===== src/rtl/serial_subtractor.sv =====
// ---------------------------------------------------------------------------
// serial_subtractor
//   Bit-serial subtractor: diff = (num1 - num2 - bin) mod 2^WIDTH, computed
//   LSB-first, one bit per clock, through a single full-subtractor cell.
//   The borrow is carried between bits in a flop.
//
// Ports
//   clk     rising-edge clock
//   reset   asynchronous active-high reset; clears all state and outputs
//   start   request, sampled only while not busy (IDLE or FIN)
//   num1    minuend,    captured on an accepted start
//   num2    subtrahend, captured on an accepted start
//   bin     borrow-in to bit 0, captured on an accepted start
//   diff    registered result
//   borrow  registered borrow-out of the MSB (unsigned num1 < num2 + bin)
//   ovf     registered two's-complement overflow
//   busy    high while bits are being processed
//   done    one-cycle pulse when diff/borrow/ovf are updated
// ---------------------------------------------------------------------------
module serial_subtractor #(
    parameter int WIDTH = 8
) (
    input  logic             clk,
    input  logic             reset,
    input  logic             start,
    input  logic [WIDTH-1:0] num1,
    input  logic [WIDTH-1:0] num2,
    input  logic             bin,
    output logic [WIDTH-1:0] diff,
    output logic             borrow,
    output logic             ovf,
    output logic             busy,
    output logic             done
);

    localparam int CW = (WIDTH > 1) ? $clog2(WIDTH) : 1;

    typedef enum logic [1:0] {IDLE, RUN, FIN} state_t;

    state_t           r_state;
    logic [WIDTH-1:0] r_a;
    logic [WIDTH-1:0] r_b;
    logic             r_br;
    logic [CW-1:0]    r_cnt;
    logic             r_a_msb;
    logic             r_b_msb;
    logic [WIDTH-1:0] r_diff;
    logic             r_borrow;
    logic             r_ovf;
    logic             r_busy;
    logic             r_done;

    logic             w_d;
    logic             w_br_nxt;
    logic             w_last;
    logic [WIDTH-1:0] w_res;

    // Full-subtractor cell on the current LSBs of the shifting operands.
    assign w_d      = r_a[0] ^ r_b[0] ^ r_br;
    assign w_br_nxt = (~r_a[0] & r_b[0]) | (~r_a[0] & r_br) | (r_b[0] & r_br);
    assign w_last   = (r_cnt == CW'(WIDTH - 1));

    // Partial result enters from the MSB end, so after WIDTH shifts bit 0
    // sits at position 0. w_res is the complete word on the last bit's edge.
    // Only WIDTH-1 bits need storing: the newest bit comes straight from w_d.
    generate
        if (WIDTH > 1) begin : g_part
            logic [WIDTH-2:0] r_part;
            always_ff @(posedge clk or posedge reset) begin
                if (reset)
                    r_part <= '0;
                else if (r_state == RUN)
                    r_part <= w_res[WIDTH-1:1];
            end
            assign w_res = {w_d, r_part};
        end else begin : g_nopart
            assign w_res = w_d;
        end
    endgenerate

    always_ff @(posedge clk or posedge reset) begin
        if (reset) begin
            r_state  <= IDLE;
            r_a      <= '0;
            r_b      <= '0;
            r_br     <= 1'b0;
            r_cnt    <= '0;
            r_a_msb  <= 1'b0;
            r_b_msb  <= 1'b0;
            r_diff   <= '0;
            r_borrow <= 1'b0;
            r_ovf    <= 1'b0;
            r_busy   <= 1'b0;
            r_done   <= 1'b0;
        end else begin
            case (r_state)
                // FIN also accepts start so back-to-back ops run every WIDTH+1 cycles.
                IDLE, FIN: begin
                    r_done <= 1'b0;
                    if (start) begin
                        r_a     <= num1;
                        r_b     <= num2;
                        r_br    <= bin;
                        r_cnt   <= '0;
                        r_a_msb <= num1[WIDTH-1];
                        r_b_msb <= num2[WIDTH-1];
                        r_busy  <= 1'b1;
                        r_state <= RUN;
                    end else begin
                        r_state <= IDLE;
                    end
                end
                RUN: begin
                    r_a   <= r_a >> 1;
                    r_b   <= r_b >> 1;
                    r_br  <= w_br_nxt;
                    r_cnt <= r_cnt + CW'(1);
                    if (w_last) begin
                        r_diff   <= w_res;
                        r_borrow <= w_br_nxt;
                        // Signed overflow: operand signs differ and the result
                        // sign differs from the minuend's.
                        r_ovf    <= (r_a_msb ^ r_b_msb) & (w_res[WIDTH-1] ^ r_a_msb);
                        r_done   <= 1'b1;
                        r_busy   <= 1'b0;
                        r_state  <= FIN;
                    end
                end
                default: begin
                    r_state <= IDLE;
                    r_busy  <= 1'b0;
                    r_done  <= 1'b0;
                end
            endcase
        end
    end

    assign diff   = r_diff;
    assign borrow = r_borrow;
    assign ovf    = r_ovf;
    assign busy   = r_busy;
    assign done   = r_done;

endmodule

===== config.mk =====
export PLATFORM = asap7
export DESIGN_NAME = serial_subtractor
export DESIGN_NICKNAME = d
export VERILOG_FILES = /design/src/rtl/serial_subtractor.sv
export SDC_FILE = /design/constraint.sdc
export NUM_CORES = 1
export LEC_CHECK = 0
export BUFFER_PORTS_ARGS = -buffer_cell BUFx2_ASAP7_75t_R
export CAP_MARGIN = 20
export CORE_ASPECT_RATIO = 1.75
export CORE_MARGIN = 1.2
export CORE_UTILIZATION = 35
export CORNER = TC
export CTS_BUF_LIST = BUFx16f_ASAP7_75t_R
export CTS_CLUSTER_DIAMETER = 40
export DETAILED_ROUTE_END_ITERATION = 12
export SYNTH_ARGS = -nofsm -noshare
export SYNTH_HDL_FRONTEND = slang
export SYNTH_SLANG_ARGS = --single-unit

===== constraint.sdc =====
# times in ps, capacitances in fF
create_clock -name clk -period 360 [get_ports clk]
set_input_delay 54 -clock clk [delete_from_list [all_inputs] [get_ports clk]]
set_output_delay 54 -clock clk [all_outputs]
set_load 1 [all_outputs]

### Word level (Yosys, flattened, before mapping)

Cells that the tools add are included.

* $add $sub $neg: 1
* equal/unequal tests: 5
* muxes and demuxes: 16
* bitwise gates (word level): 11
* reduce and logical (&&, ||, !) cells: 7

Operator list (count)
* 8-bit case mux with 2 select lines: 2
* 8-bit 2-to-1 mux: 2
* 2-bit AND reduction: 4
* 1-bit 2-to-1 mux: 6
* 3-bit case mux with 2 select lines: 1
* 1-bit bitwise AND: 4
* 2-bit != test, second input constant: 2
* 1-bit case mux with 2 select lines: 2
* 2-bit case mux with 2 select lines: 1
* 1-bit bitwise XOR: 4
* 3-bit by 1-bit adder with 3-bit output, second input constant: 1
* 3-bit equality test, second input constant: 1
* 3-bit 2-to-1 mux: 1
* 2-bit by 1-bit equality test with 1-bit output, second input constant: 1
* 2-bit equality test, second input constant: 1
* 2-bit zero test: 1
* 2-bit 2-to-1 mux: 1
* 1-bit bitwise OR: 2
* 2-bit nonzero test: 1
* 2-bit OR reduction: 1
* 1-bit NOT: 1

* register bits after elaboration: 43
* input bits: 20
* output and inout bits: 12

### Logic depth before layout (Yosys ltp)

Gate-level depths: netlist (run 1).

* word-level depth: 5
* gate-level depth with buffers: 6
* mapped depth without buffers: 5

### Worst setup path after synthesis (run 1)

Ideal clock, no wire load.

* kind: reg-to-reg
* start point: register r_b[0]
* end point: register r_ovf, in the netlist ovf
* arrival time: 210.9 ps
* required time: 341.0 ps
* slack: 130.1 ps
* cell stages (with the launch flop): 6
* buffers on the path: 0
* path through: DFFASRHQNx1 > INVx1 > FAx1 > INVx1 > AND3x1 > OA31x2

* longest elaborated chain between the ends: 4

Ends and longest elaborated chain
* start: declaration: line 42 `logic [WIDTH-1:0] r_b;`
* start signal: assignment: line 102 `r_b <= num2;`
* start signal: assignment: line 115 `r_b <= r_b >> 1;`
* 1-bit bitwise XOR (2 in series): line 59 `assign w_d = r_a[0] ^ r_b[0] ^ r_br;`
* via w_d: line 53 `logic w_d;`
* 1-bit bitwise XOR: line 123 `r_ovf <= (r_a_msb ^ r_b_msb) & (w_res[WIDTH-1] ^ r_a_msb);`
* 1-bit bitwise AND: line 123
* end signal: assignment: line 123
* end: declaration: line 49 `logic r_ovf;`

The timed path passes the listed nets, and every way through them passes these cells.
A chain may end at the register's enable or synchronous reset.

### Worst setup path in the final report (run 1)

* start point: register r_state[0]
* end point: register r_b[1]

* longest elaborated chain between the ends: 4

Ends and longest elaborated chain
* start: declaration: line 40 `state_t r_state;`
* start signal: assignment: line 83 `r_state <= IDLE;`
* start signal: assignment: line 108 `r_state <= RUN;`
* start signal: assignment: line 110 `r_state <= IDLE;`
* 2-bit equality test or 2-bit zero test (tied branches): line 96 `case (r_state)`
* 2-bit OR reduction: line 96
* 2-bit != test (no line) or 2-bit nonzero test (tied branches)
* 2-bit AND reduction (no line)

Parallel ways exist; a longest one is shown, timed or not.

==> out/qor.yml, run 1 <==
outcome:
  outcome: "complete, no violations"
timing:
  fin_crit_sh_pct: 77.3
  skew_ps: 3.04
  period_needed_ps: 278
  setup_viol: 0
  rsz0062_at_grt: "false"
  max_freq_mhz: 3590
  maxSlewViolCount: 0
  tns_ps: 0
  worstMarginPinSlew_ps: 134
  slew_headroom_pct: 58.1
  fin_hold_ws_ps: 40.5
  hold_violations: 0
synthesis:
  synth_fa_ha_area_share_pct: 0.686
  yosys_warnings: 1
  syn-cell-area_um2: 29.8
  yosys.area_share.simple_pct: 11.3
  synth_comb_area_leader: "compound AO/OA/AOI/OAI gates"
  syn_inst: 187
  synth_seq_area_share_pct: 53.5
  yosysUniqueCellTypes: 27
  syn_area_per_cell_um2: 0.159
  ys_ff_latch: 42
  synth_xor_area_share_pct: 0
  synth_compound_area_share_pct: 23.8
setup_path:
  r2r-start: "r_state[0]$_DFFE_PP0P_"
  path_cells: "NAND2x1, OA21x2, AO221x1"
  critPathKind: "reg2reg"
  worstPathRequired_ps: 381
  reg2reg_slack_ps: 82
  crit_slowest_cell: "DFFASRHQNx1"
  r2r_end: "r_b[1]$_DFFE_PP0P_"
  critPathArrivalTime_ps: 299
  cp_max_fo: 20
  startpoint_type: "flip-flop"
  rr_worst_depth: 3
  cpPeakStageDelay_ps: 102
  critPathCaptureType: "flip-flop"
final_layout:
  diodes: 0
  layout_common_cells: "DFFASRHQNx1 (42), TIEHIx1 (42), INVx1 (37)"
  synthToLayoutAreaGrowth_pct: 25.2
  fin_cells: 344
  layout.nets: 277
  drive_above_1_share_pct: 25.4
placed_design:
  gp_congestion: 0.499
  dp_hpwl_um: 384
  place_inst: 337
  placement.io_buffers: 31
clock_tree:
  postCtsSetupRepairBufs: 0
  ctsLongestPathBuffers: 2
  clock-sinks: 42
  ctsHoldBuffers: 0
  cts_tree: "done"
  cts.clk_slew.worst_paths_ps: 12
  ctsRootBufferMaster: "BUFx16f"
  cts-htree-levels: 2
  cts_resized: 0
  clk_latency_ps: 41
  cts_made_buffers: 5
floorplanning:
  chipHeight_um: 14.6
  initial_utilization_pct: 36.3
  die_w_um: 9.37
  core_um2: 82.1
  io-pin-count: 32
  num_rows: 44
  dieArea_um2: 137
global_routing:
  grt_pass1_vias: 1870
  grt_overflow_total: 0
  grt_max_degree: 43
  track_usage_pct: 5.14
  grt_pass1_wl_um: 878
power:
  powerDensity_nw_per_um2: 19200
  ir_drop_uv: 4000
  p_leak_uw: 0.0224
min_path:
  holdPathEnd: "r_b[7]$_DFFE_PP0P_"
  hold-path-cell-count: 2
  min_from: "num2[7]"
  hp-class: "in2reg"
job:
  max_cap_violations: 0
detailed_routing:
  drt-pass1-iter-count: 3
  drc: 0
  wirelength_um: 544
  drt_iter0_markers: 101
  wl_per_cell_um: 1.58
  viasPerCell: 5.72
  vias: 1969
  antenna_left: 0
==> registers in the layout, summed over array words and instances, names as in the netlist <==
name / flops
r_a: 8
r_b_msb: 1
busy: 1
borrow: 1
r_b: 8
diff: 8
r_a_msb: 1
r_state: 2
ovf: 1
r_cnt: 3
r_br: 1
g_part.r_part: 7
==> logic make-up (layout without fill, tap and decap cells) <==
kind of cell / Yosys count / after routing
buffers and inverters: 54 / 82
adder cells (fa/ha/maj): 1 / 1
flip-flops: 42 / 42
AND/OR/NAND/NOR: 36 / 36
other: 1 / 42
AO/OA/AOI/OAI: 53 / 53
==> how the worst max path moves through the flow <==
stage	slack [ps]	startpoint	cells past startpoint	end
2_1_floorplan	130	r_b[0]$_DFFE_PP0P_	5	ovf$_DFFE_PP0P_
5_1_grt	72	r_state[0]$_DFFE_PP0P_	4	r_b[1]$_DFFE_PP0P_
6_report	82	r_state[0]$_DFFE_PP0P_	3	r_b[1]$_DFFE_PP0P_
4_1_cts	82	r_state[0]$_DFFE_PP0P_	3	r_b[1]$_DFFE_PP0P_
3_5_place_dp	80	r_state[0]$_DFFE_PP0P_	3	r_b[1]$_DFFE_PP0P_
3_3_place_gp	85	r_state[0]$_DFFE_PP0P_	4	r_a[6]$_DFFE_PP0P_
==> area by class of cell <==
cell class / count / area [um2]
inverter: 39 / 1.79
fill: 438 / 44.8
clock inverter: 2 / 0.131
sequential: 42 / 15.9
timing repair buffer: 36 / 2.76
clock buffer: 5 / 1.60
multi-input combinational: 90 / 10.7
tie: 42 / 1.84
tap: 88 / 2.57
==> worst max-delay path: cells and delay by family, from the launching register on <==
family / cells / cell delay, ps
AOI/OAI and AO/OA: 2 / 99
DFF: 1 / 102
and+or+nand+nor: 1 / 53
==> routing by layer <==
layer / share of wire, % / vias to the layer above / track usage [%] / wire length (um)
M1: - / 734 / - / -
M5: 5.1 / 0 / 2.62 / 28
M6: 0 / 0 / 0 / 0
M4: 7.7 / 20 / 1.94 / 42
M3: 53 / 99 / 10.4 / 287
M7: 0 / - / 0 / 0
M2: 34 / 1116 / 10.2 / 186
==> cells in the mapped netlist (all sizes together) <==
master	count	area share, %
DFFASRHQN	42	53
INV	39	6.0
AND3	18	5.3
AO221	15	7.3
AOI21	15	5.9
BUF	15	4.6
OA21	11	3.8
AND4	8	2.7
AO31	3	2.4
AO32	3	1.2
NAND2	3	0.88
OA31	3	2.2
OR3	2	0.59
AND2	1	0.29
AO21	1	0.29
AO22	1	0.44
FA	1	0.69
NOR2	1	0.29
NOR3	1	0.54
OA211	1	0.39
OR2	1	0.29
OR4	1	0.34
TIEHI	1	0.15
==> power by group <==
part	switching, uW	internal (uW)	total (uW)
clock network	53.9	97.6	152
logic	147	132	279
registers	50.5	233	284
==> metrics by stage <==
stage               total power, uW  area, um2  setup WS, ps  utilization [%]
global route                    744       37.3          72.4             45.4
floorplan                       527       31.6           130                -
CTS                             721       37.3          81.6             45.4
global placement                566       35.5          85.3             43.3
finish                          714       37.3          81.7             45.4
detailed placement              568       35.5          79.7             43.3
Power figures use the tool's default switching activity.
==> run 2, diff against run 1 <==
==> constraint.sdc (replaced) <==
# times in ps, capacitances in fF
create_clock -name clk -period 291 [get_ports clk]
set_input_delay 43.65 -clock clk [delete_from_list [all_inputs] [get_ports clk]]
set_output_delay 43.65 -clock clk [all_outputs]
set_load 1 [all_outputs]
==> out/qor.yml, run 2 (synthesis gave the netlist of run 1 again) <==
global_routing:
  grt_overflow_total: 0  # unchanged
  grt_pass1_wl_um: 883  # was 878 um
  grt_max_degree: 43  # unchanged
  track_usage_pct: 5.19  # was 5.14%
  grt_pass1_vias: 1880  # was 1,870
power:
  powerDensity_nw_per_um2: 23500  # was 19,200 nW/um2
  p_comb_share_pct: 40.1  # was 39.0%
  p_seq_share_pct: 39.3  # was 39.7%
  p_sw_share_pct: 34.9  # was 35.2%
  ir_drop_uv: 6010  # was 4000 uV
  switching_power_uw: 309  # was 251 uW
  power.internal_uw: 575  # was 463 uW
  p_leak_uw: 0.0230  # was 0.0224 uW
  clockPowerShare_pct: 20.5  # was 21.2%
detailed_routing:
  wl_per_cell_um: 1.58  # about the same
  antenna_left: 0  # unchanged
  vias: 1913  # was 1,969
  drt_iter0_markers: 42  # was 101
  drc: 0  # unchanged
  drt-pass1-iter-count: 4  # was 3
  wirelength_um: 551  # was 544 um
  viasPerCell: 5.48  # was 5.72
timing:
  fin_crit_sh_pct: 85.2  # was 77.3%
  skew_ps: 2.49  # was 3.04 ps
  rsz0062_at_grt: "false"  # unchanged
  max_freq_mhz: 4040  # was 3590 MHz
  tns_ps: 0  # unchanged
  period_needed_ps: 248  # was 278 ps
  setup_viol: 0  # unchanged
  slew_headroom_pct: 61.5  # was 58.1%
  maxSlewViolCount: 0  # unchanged
  hold_violations: 0  # unchanged
  worstMarginPinSlew_ps: 123  # was 134 ps
setup_path:
  critPathCaptureType: "flip-flop"  # unchanged
  cpPeakStageDelay_ps: 69  # was 102 ps
  crit_buf_inv: 2  # was 0
  cp_common_cell: "INVx1"
  crit_family: "adder cells"  # was flip-flops
  crit_slowest_cell: "FAx1"  # was DFFASRHQNx1
  path_cells: "INVx1, FAx1, INVx1, AND3x1, OA31x2"  # was NAND2x1, OA21x2, AO221x1
  startpoint_type: "flip-flop"  # unchanged
  critPathArrivalTime_ps: 270  # was 299 ps
  worstPathRequired_ps: 313  # was 381 ps
  cp_max_fo: 3  # was 20
  critPathKind: "reg2reg"  # unchanged
clock_tree:
  cts-htree-levels: 2  # unchanged
  clk_latency_ps: 41  # about the same
  ctsLongestPathBuffers: 2  # unchanged
  cts.clk_slew.worst_paths_ps: 11  # was 12 ps
  ctsRootBufferMaster: "BUFx16f"  # unchanged
  cts_tree: "done"  # unchanged
  cts_resized: 0  # unchanged
  postCtsSetupRepairBufs: 0  # unchanged
  cts_made_buffers: 5  # unchanged
  clock-sinks: 42  # unchanged
  ctsHoldBuffers: 0  # unchanged
placed_design:
  dp_hpwl_um: 415  # was 384 um
  placement.io_buffers: 31  # unchanged
  placed_area_um2: 35.9  # was 35.5 um2
  gp_congestion: 0.489  # was 0.499
final_layout:
  synthToLayoutAreaGrowth_pct: 26.3  # was 25.2%
  final_area_um2: 37.6  # was 37.3 um2
  diodes: 0  # unchanged
  drive_above_1_share_pct: 26.1  # was 25.4%
  layout.nets: 282  # was 277
  layout_common_cells: "DFFASRHQNx1 (42), TIEHIx1 (42), INVx1 (39)"  # was DFFASRHQNx1 (42), TIEHIx1 (42), INVx1 (37)
floorplanning:
  core_um2: 82.1  # unchanged
  chipHeight_um: 14.6  # unchanged
  num_rows: 44  # unchanged
  io-pin-count: 32  # unchanged
  dieArea_um2: 137  # unchanged
  initial_utilization_pct: 36.3  # unchanged
  die_w_um: 9.37  # unchanged
job:
  max_cap_violations: 0  # unchanged
outcome:
  outcome: "complete, no violations"  # unchanged
min_path:
  hp-class: "in2reg"  # unchanged
==> run 2: path summary, 6_finish.rpt <==
check                                          from  depth (start not counted)  slack, ps             endpoint
worst max-delay path             r_b[0]$_DFFE_PP0P_                          5         43      ovf$_DFFE_PP0P_
worst min-delay path                        num1[7]                          2         29  r_a_msb$_DFFE_PP0P_
worst max register to register   r_b[0]$_DFFE_PP0P_                          5         43      ovf$_DFFE_PP0P_
worst min register to register  diff[2]$_DFFE_PP0P_                          1         58  diff[2]$_DFFE_PP0P_
max in group asynchronous                     reset                          3        216  diff[2]$_DFFE_PP0P_
min in group asynchronous                     reset                          3         44   r_b[2]$_DFFE_PP0P_
==> run 2: cell type report <==
type,count,area (um2)
tie,42,1.84
fill,444,44.5
clock inverter,2,0.0875
inverter,39,1.79
sequential,42,15.9
timing repair buffer,41,3.13
tap,88,2.57
clock buffer,5,1.60
multi-input combinational,90,10.7
==> run 2: power by group through the flow <==
stage          combinational, uW  clock (uW)  sequential, uW
2_1_floorplan                316           0             337
3_3_place_gp                 354           0             351
3_5_place_dp                 357           0             352
4_1_cts                      358         184             349
5_1_grt                      376         189             354
6_report                     355         182             348
==> run 2: metal layers <==
layer / track usage (%) / vias to the layer above / part of all wire (%) / wire (um)
M1: - / 744 / - / -
M2: 9.71 / 1067 / 34 / 188
M3: 11.3 / 81 / 55 / 301
M4: 1.76 / 21 / 6.0 / 33
M5: 2.50 / 0 / 4.9 / 27
M6: 0 / 0 / 0 / 0
M7: 0 / - / 0 / 0
==> run 2: metrics by stage <==
stage	setup WS, ps	cells	total power, uW	utilization (%)	hold slack (ps)
2_1_floorplan	61.1	228	652	-	54.3
3_3_place_gp	50.4	342	705	43.7	57.9
3_5_place_dp	45.5	342	709	43.7	58.3
4_1_cts	42.7	349	892	45.8	28.5
5_1_grt	33.2	349	918	45.8	29.5
6_report	43.2	349	885	45.8	29.1
==> run 3, diff against run 2 <==
--- a/config.mk
+++ b/config.mk
@@ -8,7 +8,6 @@
 export BUFFER_PORTS_ARGS = -buffer_cell BUFx2_ASAP7_75t_R
 export CAP_MARGIN = 20
 export CORE_ASPECT_RATIO = 1.75
-export CORE_MARGIN = 1.2
 export CORE_UTILIZATION = 35
 export CORNER = TC
 export CTS_BUF_LIST = BUFx16f_ASAP7_75t_R
==> constraint.sdc (replaced) <==
# times in ps, capacitances in fF
create_clock -name clk -period 291 [get_ports clk]
set_input_delay 43.65 -clock clk [delete_from_list [all_inputs] [get_ports clk]]
set_output_delay 43.65 -clock clk [all_outputs]
set_load 5 [all_outputs]
==> out/qor.yml, run 3 (synthesis gave the netlist of run 1 again) <==
outcome:
  outcome: "complete, no violations"  # unchanged
final_layout:
  layout_common_cells: "DFFASRHQNx1 (42), TIEHIx1 (42), INVx1 (39)"  # unchanged
  drive_above_1_share_pct: 25.5  # was 26.1%
  diodes: 0  # unchanged
  layout.nets: 280  # was 282
  synthToLayoutAreaGrowth_pct: 25.7  # was 26.3%
timing:
  fin_crit_sh_pct: 89.1  # was 85.2%
  maxSlewViolCount: 0  # unchanged
  tns_ps: 0  # unchanged
  setup_slack_ps: 31.7  # was 43.2 ps
  rsz0062_at_grt: "false"  # unchanged
  skew_ps: 2.50  # was 2.49 ps
  worstMarginPinSlew_ps: 130  # was 123 ps
  hold_violations: 0  # unchanged
  period_needed_ps: 259  # was 248 ps
  max_freq_mhz: 3860  # was 4040 MHz
  slew_headroom_pct: 59.3  # was 61.5%
  setup_viol: 0  # unchanged
floorplanning:
  dieArea_um2: 127  # was 137 um2
  io-pin-count: 32  # unchanged
  core_um2: 82.1  # unchanged
  initial_utilization_pct: 36.3  # unchanged
  chipHeight_um: 14.2  # was 14.6 um
  num_rows: 44  # unchanged
  die_w_um: 8.97  # was 9.37 um
detailed_routing:
  viasPerCell: 5.66  # was 5.48
  wl_per_cell_um: 1.63  # was 1.58 um
  vias: 1963  # was 1,913
  antenna_left: 0  # unchanged
  drc: 0  # unchanged
  drt_iter0_markers: 64  # was 42
  wirelength_um: 565  # was 551 um
  drt-pass1-iter-count: 4  # unchanged
setup_path:
  cp_max_fo: 21  # was 3
  critPathArrivalTime_ps: 280  # was 270 ps
  worstPathRequired_ps: 312  # was 313 ps
  startpoint_type: "flip-flop"  # unchanged
  critPathKind: "reg2reg"  # unchanged
  critPathCaptureType: "flip-flop"  # unchanged
global_routing:
  grt_pass1_vias: 1967  # was 1,880
  grt_max_degree: 43  # unchanged
  track_usage_pct: 5.81  # was 5.19%
  grt_pass1_wl_um: 904  # was 883 um
  grt_overflow_total: 0  # unchanged
placed_design:
  gp_congestion: 0.502  # was 0.489
  placement.io_buffers: 31  # unchanged
  dp_hpwl_um: 405  # was 415 um
  dp_worst_setup_slack_ps: 30.0  # was 45.5 ps
clock_tree:
  clock-sinks: 42  # unchanged
  ctsHoldBuffers: 0  # unchanged
  cts_made_buffers: 5  # unchanged
  cts.clk_slew.worst_paths_ps: 10  # was 11 ps
  ctsRootBufferMaster: "BUFx16f"  # unchanged
  cts_resized: 0  # unchanged
  postCtsSetupRepairBufs: 0  # unchanged
  clk_latency_ps: 41  # about the same
  cts-htree-levels: 2  # unchanged
  cts_tree: "done"  # unchanged
  ctsLongestPathBuffers: 2  # unchanged
power:
  ir_drop_uv: 5240  # was 6010 uV
  powerDensity_nw_per_um2: 24600  # was 23,500 nW/um2
  p_leak_uw: 0.0225  # was 0.0230 uW
job:
  max_cap_violations: 0  # unchanged
min_path:
  hp-class: "in2reg"  # unchanged
[run 3: metal layers]
| metal | part of all wire (%) | global-route usage [%] | up-vias | routed length (um) |
|---|---|---|---|---|
| M1 | - | - | 740 | - |
| M2 | 34 | 10.6 | 1126 | 194 |
| M3 | 55 | 13.0 | 77 | 308 |
| M4 | 6.7 | 2.21 | 20 | 38 |
| M5 | 4.2 | 2.38 | 0 | 24 |
| M6 | 0 | 0 | 0 | 0 |
| M7 | 0 | 0 | - | 0 |
[run 3: final cells by class]
type                       count  area (um2)
tap                           88        2.57
timing repair buffer          39        2.96
sequential                    42        15.9
inverter                      39        1.79
clock buffer                   5        1.60
tie                           42        1.84
clock inverter                 2      0.0875
fill                         434        44.7
multi-input combinational     90        10.7
[run 3: report_power, final]
group	leakage, uW	internal (uW)	total [uW]	switching (uW)
Combinational	0.0124	167	399	232
Sequential	0.00752	289	339	50.1
Clock	0.00261	120	184	64.0
[run 3: metrics by stage]
step	std cells	instance area, um2	utilization (%)	hold slack [ps]	total power (uW)
6_report	347	37.4	45.6	30.4	922
2_1_floorplan	228	31.6	-	54.3	687
5_1_grt	347	37.4	45.6	29.2	958
4_1_cts	347	37.4	45.6	29.2	928
3_3_place_gp	340	35.7	43.5	58.3	742
3_5_place_dp	340	35.7	43.5	58.6	744
[run 3: final timing paths]
kind                                         from                  end  slack (ps)  cells after the start
setup / recovery           r_state[0]$_DFFE_PP0P_      ovf$_DFFE_PP0P_          32                      3
hold / removal                            num1[7]  r_a_msb$_DFFE_PP0P_          30                      2
setup reg to reg           r_state[0]$_DFFE_PP0P_      ovf$_DFFE_PP0P_          32                      3
hold reg to reg               diff[3]$_DFFE_PP0P_  diff[3]$_DFFE_PP0P_          58                      1
max in group asynchronous                   reset  r_b_msb$_DFFE_PP0P_         215                      3
min in group asynchronous                   reset   r_b[2]$_DFFE_PP0P_          46                      3
[run 3: critical path, cell delays in order (launching register included)]
cell	delay, ps
DFFASRHQNx1	68
BUFx3	42
OR3x1	73
OA31x2	55
